<file path="src/rtl/msf_frame_ctrl.sv">
// MSF frame sequencer: counts seconds from the minute marker, captures A/B bits and
// latches BCD date/time on a checked frame. Optional parity checking: MSF_PARITY_CHECK_EN.
module msf_frame_ctrl #(
  parameter int TIMEOUT_CYCLES = 65536
) (
  input  logic       clk_i,
  input  logic       rst_i,
  input  logic       bits_valid_i,
  input  logic       bits_is_second_00_i,
  input  logic [1:0] bits_data_i,
  output logic [5:0] second_o,
  output logic [7:0] year_o,
  output logic [4:0] month_o,
  output logic [5:0] day_o,
  output logic [2:0] dow_o,
  output logic [5:0] hour_o,
  output logic [6:0] minute_o,
  output logic       time_valid_o,
  output logic       frame_done_o,
  output logic       frame_error_o
);

  localparam int TW = $clog2(TIMEOUT_CYCLES + 1);
  localparam logic [TW-1:0] TO_LIMIT = TW'(TIMEOUT_CYCLES);

  // Handshake: bits_valid_i is a single-cycle strobe with no back-pressure; data and
  // marker qualifier are sampled only in that cycle.
  typedef enum logic {SYNC_WAIT, COLLECT} state_t;

  state_t        r_state, w_state_nxt;
  logic [5:0]    r_second, w_second_nxt;
  logic [42:0]   r_a, w_a_nxt;
  logic [TW-1:0] r_to, w_to_nxt;
  logic [7:0]    r_year, w_year_nxt;
  logic [4:0]    r_month, w_month_nxt;
  logic [5:0]    r_day, w_day_nxt;
  logic [2:0]    r_dow, w_dow_nxt;
  logic [5:0]    r_hour, w_hour_nxt;
  logic [6:0]    r_minute, w_minute_nxt;
  logic          r_tv, w_tv_nxt;
  logic          r_done, w_done_nxt;
  logic          r_err, w_err_nxt;

  logic [5:0]    w_s_new;
  logic [TW-1:0] w_to_inc;
  logic          w_timeout;
  logic          w_marker_ok;
  logic          w_frame_ok;

  assign w_s_new     = r_second + 6'd1;
  assign w_to_inc    = r_to + {{(TW-1){1'b0}}, 1'b1};
  assign w_timeout   = (r_state == COLLECT) && !bits_valid_i && (w_to_inc == TO_LIMIT);
  // r_a[0] holds A59 and r_a[42] holds A17 once a full frame has been shifted in.
  assign w_marker_ok = (r_a[7:0] == 8'b0111_1110);

`ifdef MSF_PARITY_CHECK_EN
  logic [3:0] r_b, w_b_nxt;
  logic       w_par_ok;
  // Each group plus its B bit must carry an odd number of ones.
  assign w_par_ok   = (^{r_a[42:35], r_b[0]}) & (^{r_a[34:24], r_b[1]}) &
                      (^{r_a[23:21], r_b[2]}) & (^{r_a[20:8], r_b[3]});
  assign w_frame_ok = w_marker_ok & w_par_ok;
`else
  logic w_unused_b;
  assign w_unused_b = bits_data_i[1];
  assign w_frame_ok = w_marker_ok;
`endif

  always_comb begin
    w_state_nxt  = r_state;
    w_second_nxt = r_second;
    w_a_nxt      = r_a;
    w_to_nxt     = '0;
    w_year_nxt   = r_year;
    w_month_nxt  = r_month;
    w_day_nxt    = r_day;
    w_dow_nxt    = r_dow;
    w_hour_nxt   = r_hour;
    w_minute_nxt = r_minute;
    w_tv_nxt     = r_tv;
    w_done_nxt   = 1'b0;
    w_err_nxt    = 1'b0;
`ifdef MSF_PARITY_CHECK_EN
    w_b_nxt      = r_b;
`endif
    case (r_state)
      SYNC_WAIT: begin
        if (bits_valid_i && bits_is_second_00_i) begin
          w_second_nxt = 6'd0;
          w_a_nxt      = '0;
`ifdef MSF_PARITY_CHECK_EN
          w_b_nxt      = '0;
`endif
          w_state_nxt  = COLLECT;
        end
      end
      COLLECT: begin
        if (!bits_valid_i) w_to_nxt = w_to_inc;
        if (w_timeout) begin
          w_err_nxt    = 1'b1;
          w_tv_nxt     = 1'b0;
          w_second_nxt = 6'd0;
          w_to_nxt     = '0;
          w_state_nxt  = SYNC_WAIT;
        end else if (bits_valid_i && bits_is_second_00_i) begin
          w_second_nxt = 6'd0;
          w_a_nxt      = '0;
`ifdef MSF_PARITY_CHECK_EN
          w_b_nxt      = '0;
`endif
          if (r_second == 6'd59 && w_frame_ok) begin
            w_year_nxt   = r_a[42:35];
            w_month_nxt  = r_a[34:30];
            w_day_nxt    = r_a[29:24];
            w_dow_nxt    = r_a[23:21];
            w_hour_nxt   = r_a[20:15];
            w_minute_nxt = r_a[14:8];
            w_tv_nxt     = 1'b1;
            w_done_nxt   = 1'b1;
          end else begin
            w_tv_nxt  = 1'b0;
            w_err_nxt = 1'b1;
          end
        end else if (bits_valid_i) begin
          if (r_second != 6'd59) begin
            w_second_nxt = w_s_new;
            if (w_s_new >= 6'd17) w_a_nxt = {r_a[41:0], bits_data_i[0]};
`ifdef MSF_PARITY_CHECK_EN
            case (w_s_new)
              6'd54:   w_b_nxt[0] = bits_data_i[1];
              6'd55:   w_b_nxt[1] = bits_data_i[1];
              6'd56:   w_b_nxt[2] = bits_data_i[1];
              6'd57:   w_b_nxt[3] = bits_data_i[1];
              default: ;
            endcase
`endif
          end else begin
            // A 61st second cannot belong to a standard frame; drop sync.
            w_err_nxt    = 1'b1;
            w_tv_nxt     = 1'b0;
            w_second_nxt = 6'd0;
            w_state_nxt  = SYNC_WAIT;
          end
        end
      end
      default: w_state_nxt = SYNC_WAIT;
    endcase
  end

  always_ff @(posedge clk_i or posedge rst_i) begin
    if (rst_i) begin
      r_state  <= SYNC_WAIT;
      r_second <= '0;
      r_a      <= '0;
      r_to     <= '0;
      r_year   <= '0;
      r_month  <= '0;
      r_day    <= '0;
      r_dow    <= '0;
      r_hour   <= '0;
      r_minute <= '0;
      r_tv     <= 1'b0;
      r_done   <= 1'b0;
      r_err    <= 1'b0;
`ifdef MSF_PARITY_CHECK_EN
      r_b      <= '0;
`endif
    end else begin
      r_state  <= w_state_nxt;
      r_second <= w_second_nxt;
      r_a      <= w_a_nxt;
      r_to     <= w_to_nxt;
      r_year   <= w_year_nxt;
      r_month  <= w_month_nxt;
      r_day    <= w_day_nxt;
      r_dow    <= w_dow_nxt;
      r_hour   <= w_hour_nxt;
      r_minute <= w_minute_nxt;
      r_tv     <= w_tv_nxt;
      r_done   <= w_done_nxt;
      r_err    <= w_err_nxt;
`ifdef MSF_PARITY_CHECK_EN
      r_b      <= w_b_nxt;
`endif
    end
  end

  assign second_o      = r_second;
  assign year_o        = r_year;
  assign month_o       = r_month;
  assign day_o         = r_day;
  assign dow_o         = r_dow;
  assign hour_o        = r_hour;
  assign minute_o      = r_minute;
  assign time_valid_o  = r_tv;
  assign frame_done_o  = r_done;
  assign frame_error_o = r_err;

endmodule

</file>
<file path="config.mk">
export PLATFORM = ihp-sg13g2
export DESIGN_NAME = msf_frame_ctrl
export DESIGN_NICKNAME = d
export VERILOG_FILES = /design/src/rtl/msf_frame_ctrl.sv
export SDC_FILE = /design/constraint.sdc
export NUM_CORES = 1
export LEC_CHECK = 0
export ABC_AREA = 1
export BUFFER_PORTS_ARGS = -buffer_cell sg13g2_buf_4
export CORE_MARGIN = 22
export CORE_UTILIZATION = 57
export DETAILED_ROUTE_END_ITERATION = 7
export PLACE_DENSITY = 0.93
export RECOVER_POWER = 100
export SLEW_MARGIN = 40
export SYNTH_ARGS = -nofsm -noshare
export SYNTH_HDL_FRONTEND = slang
export SYNTH_SLANG_ARGS = --single-unit
export TNS_END_PERCENT = 1
</file>
<file path="constraint.sdc">
create_clock -name clk_i -period 3 [get_ports clk_i]
set_clock_uncertainty 0.2 [all_clocks]
set_input_delay 0.45 -clock clk_i [delete_from_list [all_inputs] [get_ports clk_i]]
set_output_delay 0.45 -clock clk_i [all_outputs]
set_load 0.03 [all_outputs]
</file>
==> impl_metrics.csv, run 1 <==
group,metric,value,unit
floorplanning,start_util,0.592,
sta,hold_viol_final,0,
global_route,grt_overflow_total,0,
clocking,htreeDepth,4,
layout,nNetsFinal,548,
route,dr.pass1.iters,4,
worst_setup_path,path_cells,"nand2_1 -> nor3_1 -> nand3_1 -> nor3_1 -> nand3_1 -> nor3_1 -> nand3_1 -> nand2_1 -> nand2_1 -> nand2_1 -> nand2_1",
status,failed_checks,"fanout limit",
floorplanning,n_tap_cell,0,
worst_setup_path,crit_buf_inv,0,
sta,finalCritPeriodShare,0.741,
clocking,root_buffer,"buf_4",
clocking,cts_buffers,17,
sta,tightest_slew,0.460,ns
worst_setup_path,crit_family,"simple AND/OR/NAND/NOR gates",
sta,setup_tns,0,ns
synthesis,synth_cells,450,
sta,rsz0062_at_grt,"false",
route,drc_errors,0,
sta,timing.slew.headroom,0.817,
clocking,postCtsSetupRepairBufs,0,
worst_setup_path,cpMostUsedCell,"nand2_1",
sta,fmax,450,MHz
floorplanning,die_area,26000,um2
floorplanning,die_w,161,um
synthesis,ys_seq_elements,105,
layout,syn_to_final_growth,12.1,%
clocking,clkTransAtPathRegs,0.04,ns
route,routedWlPerCell,23.6,um
clocking,cts_buffer_depth,2,
route,ant_nets,0,
global_route,antenna_found_initial,0,
pwr,vdd_drop_max,0.00329,V
synthesis,yosysWarnings,1,
sta,min_period,2.22,ns
pwr,power.density,314,nW/um2
global_route,grt_max_degree,17,
place,gp_congestion,0.518,
place,hpwl,9.98,mm
synthesis,yosysSeqAreaShare,0.657,
job,drv_cap,0,
route,routed_wl,12.9,mm
place,io_buffers,48,
status,status,"finished, violations left",
layout,diodes,0,
synthesis,avgSynthCellArea,17.4,um2
global_route,grt_util_all_layers,0.0707,
route,drt_iter0_markers,224,
worst_setup_path,startpoint_type,"flip-flop",
layout,post-route-util,0.663,
pwr,p_leak,327,nW
floorplanning,io_pins,50,
worst_setup_path,critPathMaxFanout,6,
route,vias,3312,
clocking,numClockSinks,105,
min_path,worstHoldPathType,"flip-flop to flip-flop",
worst_setup_path,critPathMaxStageDelay,0.25,ns
synthesis,yosysUniqueCellTypes,23,
clocking,ctsResizeCount,0,
sta,maxSlewViolCount,0,
clocking,ctsHoldBuffers,0,
sta,finalSetupViolCount,0,
worst_setup_path,end_kind,"flip-flop",
sta,drv_fanout,1,
worst_setup_path,critPathKind,"flip-flop to flip-flop",
worst_setup_path,worstPathArrival,2.25,ns
worst_setup_path,cpMaxStageDelayCell,"nor3_1",
global_route,grt_pass1_wl,21.1,mm
clocking,clock_latency,0.34,ns
floorplanning,core_area,13200,um2
synthesis,syn_area,7830,um2
synthesis,synth.net_count,456,
layout,final_layout_size_suffix_gt1_frac,0.0366,
global_route,grt_pass1_vias,3318,
floorplanning,rows,30,
worst_setup_path,critPathRequiredTime,3.02,ns
floorplanning,fp.dieH,161,um
route,vias_per_cell,6.05,
synthesis,synth_flop_cell,"dfrbpq_1",
clocking,cts_tree,"built",
[placed cells by master, fill, tap and decap left out, drive strengths merged]
master and count:
a21o 1, a21oi 2, a22oi 1, and2 2, and3 1, buf 106, dfrbpq 105, dlygate4sd2 1
inv 75, mux2 1, nand2 109, nand2b 2, nand3 7, nand4 5, nor2 27, nor2b 2
nor3 19, nor4 2, o21ai 78, xnor2 1
[synthesized netlist by cell type (2+ instances only)]
cell | instances | area share
nor3_2 | 3 | 0.0063
o21ai_1 | 78 | 0.090
nand2b_1 | 2 | 0.0023
nor3_1 | 16 | 0.019
nand2_2 | 3 | 0.0042
nand4_1 | 5 | 0.0070
nor2_1 | 27 | 0.025
nor4_1 | 2 | 0.0028
dfrbpq_1 | 105 | 0.66
inv_1 | 67 | 0.047
nand2_1 | 106 | 0.098
and2_1 | 2 | 0.0023
nor2b_1 | 2 | 0.0023
nand3_1 | 7 | 0.0081
buf_1 | 17 | 0.016
[where the power goes]
| part | switching, mW | internal [mW] | total (mW) |
|---|---|---|---|
| Clock | 0.320 | 0.410 | 0.730 |
| Sequential | 0.00984 | 1.92 | 1.93 |
| Combinational | 0.0688 | 0.0260 | 0.0948 |
| Total | 0.399 | 2.35 | 2.75 |
[area by class of cell]
class	count	area, um2
multi-input combinational	260	2150
clock buffer	17	392
timing repair buffer	90	682
fill	607	4450
sequential	105	5140
clock inverter	7	38.1
inverter	68	370
[sequential cells by signal (all words and copies together) (netlist names), 3 cells and up]
signal,flops
minute_o,7
r_to,17
year_o,8
second_o,6
hour_o,6
dow_o,3
r_a,43
day_o,6
month_o,5
[logic make-up (layout without fill, tap and decap cells)]
logic type      Yosys count  in the layout  share of synthesized area
compound gates           82             82                     0.0964
xor+xnor                  1              1                    0.00185
mux                       1              1                    0.00232
flops                   105            105                      0.657
buf+inv                  85            182                     0.0633
simple gates            176            176                      0.179
[worst register-to-register path, stage delays in order (launching register included)]
cell and delay, ns:
dfrbpq_1 0.19, nand2_1 0.09, nor3_1 0.21, nand3_1 0.17, nor3_1 0.25, nand3_1 0.19
nor3_1 0.25, nand3_1 0.14, nand2_1 0.11, nand2_1 0.18, nand2_1 0.07, nand2_1 0.05
[per-stage QoR]
step | hold slack, ns | std cells | total power, mW | setup WS, ns | instance area [um2]
3_3_place_gp | 0.0701 | 523 | 2.05 | 0.871 | 8710
4_1_cts | 0.0739 | 547 | 2.77 | 0.946 | 9140
5_1_grt | 0.0756 | 547 | 2.82 | 0.513 | 8770
2_1_floorplan | 0.0575 | 450 | 2.02 | 0.337 | 7830
3_5_place_dp | 0.0703 | 523 | 2.06 | 0.765 | 8710
6_report | 0.0685 | 547 | 2.75 | 0.776 | 8770
[worst paths after layout]
check	start	to	slack [ns]	cells after the start
max	r_to[0]	second_o[5]	0.78	11
min	r_to[0]	r_to[0]	0.07	1
max reg2reg	r_to[0]	second_o[5]	0.78	11
min reg2reg	r_to[0]	r_to[0]	0.07	1
max in group asynchronous	rst_i	r_to[14]	1.49	5
min in group asynchronous	rst_i	day_o[2]	0.38	2
[layer usage]
metal / global-route usage / wire length [um]
Metal2: 0.189 / 7350
Metal3: 0.103 / 5160
Metal4: 0.00106 / 389
Metal5: 0 / 0
Power figures use the tool's default switching activity.
==> run 2: changes to the inputs <==
==> constraint.sdc (replaced) <==
create_clock -name clk_i -period 2.26 [get_ports clk_i]
set_clock_uncertainty 0.2 [all_clocks]
set_input_delay 0.339 -clock clk_i [delete_from_list [all_inputs] [get_ports clk_i]]
set_output_delay 0.339 -clock clk_i [all_outputs]
set_load 0.03 [all_outputs]
==> run 2 against run 1 <==
  * The run still ends with fanout limit unresolved
  * Total power up 33%
  * Clock-buffer cell count unchanged
  * Register-to-register slack worse by 0.46 ns
  * Final cell count up 1.8%
  * Wire length down 0.57%
  * Critical endpoint is now r_a[41]
  * Non-clock buffer count up 10
  * Clock power up 34%
==> impl_metrics.csv, run 2 (synthesized netlist as in run 1, its figures left out) <==
group,metric,value,unit
sta,timing.slew.headroom,0.837,
worst_setup_path,worst_r2r_path_depth,11,
route,drt_iter0_markers,250,
clocking,cts_buffer_depth,2,
route,drc_errors,0,
sta,finalCritPeriodShare,0.880,
route,dr.pass1.iters,4,
worst_setup_path,critPathKind,"input port to flip-flop",
sta,timing.hold.ws,0.0376,ns
place,hpwl,9.99,mm
layout,diodes,0,
layout,syn_to_final_growth,13.6,%
status,failed_checks,"fanout limit",
pwr,power.density,412,nW/um2
worst_setup_path,worstPathArrival,1.99,ns
layout,layout_commonest_cell,"nand2_1",
place,io_buffers,48,
floorplanning,start_util,0.592,
layout,ff_latch_area,5140,um2
worst_setup_path,rr_endpoint,"second_o[1]",
clocking,ctsResizeCount,0,
worst_setup_path,cpMostUsedCell,"buf_1",
clocking,ctsHoldBuffers,2,
pwr,p_leak,322,nW
floorplanning,core_area,13200,um2
sta,rsz0062_at_grt,"false",
layout,top_register,"r_a",
sta,setup_tns,0,ns
layout,multi_input_area,2180,um2
worst_setup_path,path_cells,"dlygate4sd3_1 -> buf_1 -> nand2_1 -> inv_1 -> nor4_1 -> nand2_1 -> buf_1 -> buf_1 -> o21ai_1",
global_route,grt_max_degree,17,
floorplanning,io_pins,50,
layout,fin_area,8890,um2
clocking,cts_buffers,17,
layout,nNetsFinal,558,
place,post_dp_cell_area,8770,um2
global_route,antenna_found_initial,0,
clocking,postCtsSetupRepairBufs,0,
global_route,grt_util_all_layers,0.0694,
status,status,"finished, violations left",
clocking,htreeDepth,4,
clocking,numClockSinks,105,
floorplanning,rows,30,
worst_setup_path,startpoint_type,"input port",
global_route,grt_overflow_total,0,
clocking,root_buffer,"buf_4",
worst_setup_path,crit_end,"r_a[41]",
job,drv_cap,0,
layout,largest_reg_flops,43,
sta,maxSlewViolCount,0,
global_route,grt_pass1_vias,3360,
worst_setup_path,crit_path_start,"bits_valid_i",
route,routedWlPerCell,23.0,um
clocking,clkTransAtPathRegs,0.04,ns
place,dpl_worst_slack,0.354,ns
layout,fillCellCount,601,
route,ant_nets,0,
pwr,power,3.66,mW
sta,min_period,1.99,ns
route,routed_wl,12.8,mm
worst_setup_path,cpMaxStageDelayCell,"dlygate4sd3_1",
clocking,cts_tree,"built",
route,vias,3314,
worst_setup_path,critPathRequiredTime,2.26,ns
sta,hold_viol_final,0,
worst_setup_path,end_kind,"flip-flop",
sta,fin_ws,0.272,ns
min_path,worstHoldPathType,"input port to flip-flop",
place,gp_congestion,0.521,
clocking,clock_latency,0.34,ns
layout,mostFrequentLayoutCells,"nand2_1 (108), dfrbpq_1 (105), buf_1 (94)",
global_route,grt_pass1_wl,20.8,mm
floorplanning,n_tap_cell,0,
floorplanning,die_w,161,um
place,placed_cells,531,
worst_setup_path,critPathMaxFanout,8,
floorplanning,die_area,26000,um2
layout,post-route-util,0.672,
layout,instances_no_fill,557,
sta,tightest_slew,0.408,ns
sta,drv_fanout,1,
worst_setup_path,r2r_slack,0.32,ns
worst_setup_path,critPathMaxStageDelay,0.36,ns
pwr,vdd_drop_max,0.00433,V
floorplanning,fp.dieH,161,um
route,vias_per_cell,5.95,
worst_setup_path,timing.rr.start,"r_to[0]",
layout,final_layout_size_suffix_gt1_frac,0.0467,
sta,finalSetupViolCount,0,
sta,fmax,503,MHz
==> run 2: metal layers <==
| layer | GRT usage | wire length, um | vias up | share of wire |
|---|---|---|---|---|
| Metal5 | 0 | 0 | - | 0 |
| Metal4 | 0.000880 | 346 | 0 | 0.027 |
| Metal3 | 0.0976 | 5050 | 57 | 0.39 |
| Metal2 | 0.191 | 7420 | 1535 | 0.58 |
| Metal1 | - | - | 1722 | - |
==> run 2: where the power goes <==
part | switching, mW | internal (mW) | total, mW
Combinational | 0.0941 | 0.0376 | 0.132
Sequential | 0.0132 | 2.54 | 2.56
Clock | 0.430 | 0.544 | 0.975
==> run 2: how the worst min path moves through the flow <==
stage | startpoint | end | depth (start not counted)
6_report | bits_is_second_00_i | second_o[0] | 4
4_1_cts | bits_is_second_00_i | r_state | 3
5_1_grt | bits_is_second_00_i | r_state | 3
3_3_place_gp | r_to[0] | r_to[0] | 1
2_1_floorplan | r_to[16] | r_to[16] | 2
3_5_place_dp | r_to[16] | r_to[16] | 2
==> run 2: final cells by class <==
type / instances / share of cell area
clock buffer: 17 / 0.0441
sequential: 105 / 0.578
clock inverter: 7 / 0.00428
timing repair buffer: 100 / 0.0863
inverter: 68 / 0.0418
multi-input combinational: 260 / 0.245
==> run 2: critical path, delay by kind of cell <==
family	cells	cell delay, ns
AO/OA/AOI/OAI	1	0.13
buffers and inverters	5	0.91
AND/OR/NAND/NOR	3	0.60
==> run 3: changes to the inputs <==
--- a/config.mk
+++ b/config.mk
@@ -5,12 +5,11 @@
 export SDC_FILE = /design/constraint.sdc
 export NUM_CORES = 1
 export LEC_CHECK = 0
-export ABC_AREA = 1
 export BUFFER_PORTS_ARGS = -buffer_cell sg13g2_buf_4
 export CORE_MARGIN = 22
-export CORE_UTILIZATION = 57
+export CORE_UTILIZATION = 58
 export DETAILED_ROUTE_END_ITERATION = 7
-export PLACE_DENSITY = 0.93
+export PLACE_DENSITY = 0.94
 export RECOVER_POWER = 100
 export SLEW_MARGIN = 40
 export SYNTH_ARGS = -nofsm -noshare
==> run 3 against run 2 <==
  * The run still ends with fanout limit unresolved
  * Final area rose by 4.1%
  * Register-to-register slack improved by 0.11 ns
  * First-iteration DRC count fell by 10%
  * Combinational power fell by 18%
  * Area after synthesis rose by 5.8%
  * Worst setup slack improved by 0.037 ns
  * Maximum frequency rose by 1.9%
  * Non-clock buffer count did not move
  * Critical endpoint is now day_o[4]
  * Sequential share of layout area fell by 2.3 points
  * Sequential power barely moved
  * Worst hold slack improved by 0.047 ns
  * Critical path depth fell by 2
==> impl_metrics.csv, run 3 <==
group,metric,value,unit
status,status,"finished, violations left",
status,failed_checks,"fanout limit",
clocking,cts_tree,"built",
floorplanning,rows,31,
sta,drv_fanout,1,
place,hpwl,10.7,mm
sta,finalSetupViolCount,0,
worst_setup_path,worstPathArrival,1.97,ns
sta,timing.hold.ws,0.0849,ns
floorplanning,start_util,0.594,
clocking,htreeDepth,4,
global_route,grt_util_all_layers,0.0767,
layout,fillCellCount,622,
worst_setup_path,critPathMaxFanout,8,
layout,syn_to_final_growth,11.8,%
worst_setup_path,startpoint_type,"input port",
place,io_buffers,48,
floorplanning,die_w,163,um
synthesis,avgSynthCellArea,20.4,um2
route,dr.pass1.iters,4,
layout,diodes,0,
route,vias_per_cell,6.67,
layout,top_register,"r_a",
pwr,power.density,390,nW/um2
route,routed_wl,14.5,mm
synthesis,synth_area_leaders,"dfrbpq_1 (62%), mux2_1 (7.7%), o21ai_1 (4.1%)",
clocking,numClockSinks,105,
clocking,cts_buffer_depth,2,
sta,maxSlewViolCount,0,
sta,hold_viol_final,0,
sta,timing.slew.headroom,0.839,
min_path,worstHoldPathType,"input port to flip-flop",
place,gp_congestion,0.503,
worst_setup_path,critPathKind,"input port to flip-flop",
sta,rsz0062_at_grt,"false",
clocking,clock_latency,0.33,ns
sta,fin_ws,0.309,ns
synthesis,yosysWarnings,1,
global_route,grt_pass1_vias,3421,
synthesis,synth_commonest_cells,"dfrbpq_1 (105), o21ai_1 (37), mux2_1 (35), inv_1 (33), nand3_1 (31)",
clocking,cts_buffers,17,
place,dpl_worst_slack,0.452,ns
sta,finalCritPeriodShare,0.863,
synthesis,synth.net_count,411,
global_route,antenna_found_initial,0,
global_route,grt_max_degree,17,
global_route,grt_pass1_wl,23.2,mm
clocking,postCtsSetupRepairBufs,0,
route,ant_nets,0,
floorplanning,n_tap_cell,0,
route,vias,3374,
layout,post-route-util,0.664,
place,placed_cells,479,
synthesis,synth_top_area_frac,0.621,
synthesis,syn_area,8280,um2
synthesis,ys_seq_elements,105,
job,drv_cap,0,
pwr,p_leak,350,nW
floorplanning,io_pins,50,
layout,mostFrequentLayoutCells,"dfrbpq_1 (105), buf_1 (94), inv_1 (40)",
synthesis,synth_top_cell_by_area,"dfrbpq_1",
sta,tightest_slew,0.405,ns
synthesis,synth_flop_cell,"dfrbpq_1",
route,routedWlPerCell,28.7,um
layout,layout_commonest_cell,"dfrbpq_1",
synthesis,yosysUniqueCellTypes,32,
layout,nNetsFinal,507,
floorplanning,fp.dieH,163,um
route,drc_errors,0,
global_route,grt_overflow_total,0,
worst_setup_path,end_kind,"flip-flop",
floorplanning,die_area,26700,um2
synthesis,yosysSeqAreaShare,0.621,
floorplanning,core_area,13900,um2
sta,fmax,512,MHz
synthesis,synth_cells,405,
clocking,clkTransAtPathRegs,0.04,ns
synthesis,yosysMostFrequentCell,"dfrbpq_1",
pwr,vdd_drop_max,0.00472,V
route,drt_iter0_markers,224,
layout,largest_reg_flops,43,
layout,final_layout_size_suffix_gt1_frac,0.0455,
clocking,root_buffer,"buf_4",
layout,instances_no_fill,506,
sta,setup_tns,0,ns
sta,min_period,1.95,ns
worst_setup_path,critPathRequiredTime,2.28,ns
==> run 3: path summary, 6_finish.rpt <==
kind / slack (ns) / to / cells past startpoint / from
min in group asynchronous: 0.29 / r_a[26] / 2 / rst_i
worst min-delay path: 0.08 / r_state / 3 / bits_valid_i
worst min register to register: 0.11 / r_to[16] / 2 / r_to[16]
worst max register to register: 0.43 / r_a[19] / 6 / second_o[0]
worst max-delay path: 0.31 / day_o[4] / 7 / bits_is_second_00_i
max in group asynchronous: 0.90 / year_o[4] / 5 / rst_i
==> run 3: per-stage QoR <==
| stage | total power, mW | cell area (um2) |
|---|---|---|
| floorplan | 2.62 | 8280 |
| global placement | 2.66 | 9110 |
| detailed placement | 2.67 | 9110 |
| CTS | 3.63 | 9550 |
| global route | 3.71 | 9260 |
| finish | 3.61 | 9260 |
==> run 3: critical path, stage by stage <==
cell and delay [ns]:
dlygate4sd3_1 0.35, buf_1 0.17, nand2b_1 0.11, nor4_1 0.17, nand3_1 0.38, buf_1 0.26, mux2_1 0.18
==> run 3: repair_timing <==
action / 4_1_cts / 5_1_grt
gates resized for setup: 0 / 0
hold buffers: 1 / 2
endpoints found under the hold margin: 1 / 1
==> run 3: report_power, final <==
part	internal [mW]	switching, mW
Sequential	2.52	0.00774
Clock	0.543	0.430
Combinational	0.0305	0.0774
==> run 3: layout make-up <==
cell class              count  area (um2)  area share
inverters                  33         180      0.0194
multi-input cells         244        2730       0.295
clock inverters             7        38.1     0.00412
repair buffers            100         775      0.0837
flip-flops and latches    105        5140       0.556
clock buffers              17         392      0.0423
==> run 3: per-layer routing <==
layer,routed length [um],global-route usage,part of all wire,vias to the layer above
Metal5,25,0,0.0017,-
Metal4,726,0,0.050,3
Metal3,5710,0.110,0.39,141
Metal2,8070,0.209,0.56,1536
Metal1,-,-,-,1694
==> run 3: cell families after synthesis <==
kind of cell,synth area share
mux,0.0767
compound gates,0.0971
flops,0.621
xor+xnor,0.0210
buf+inv,0.0493
simple gates,0.135
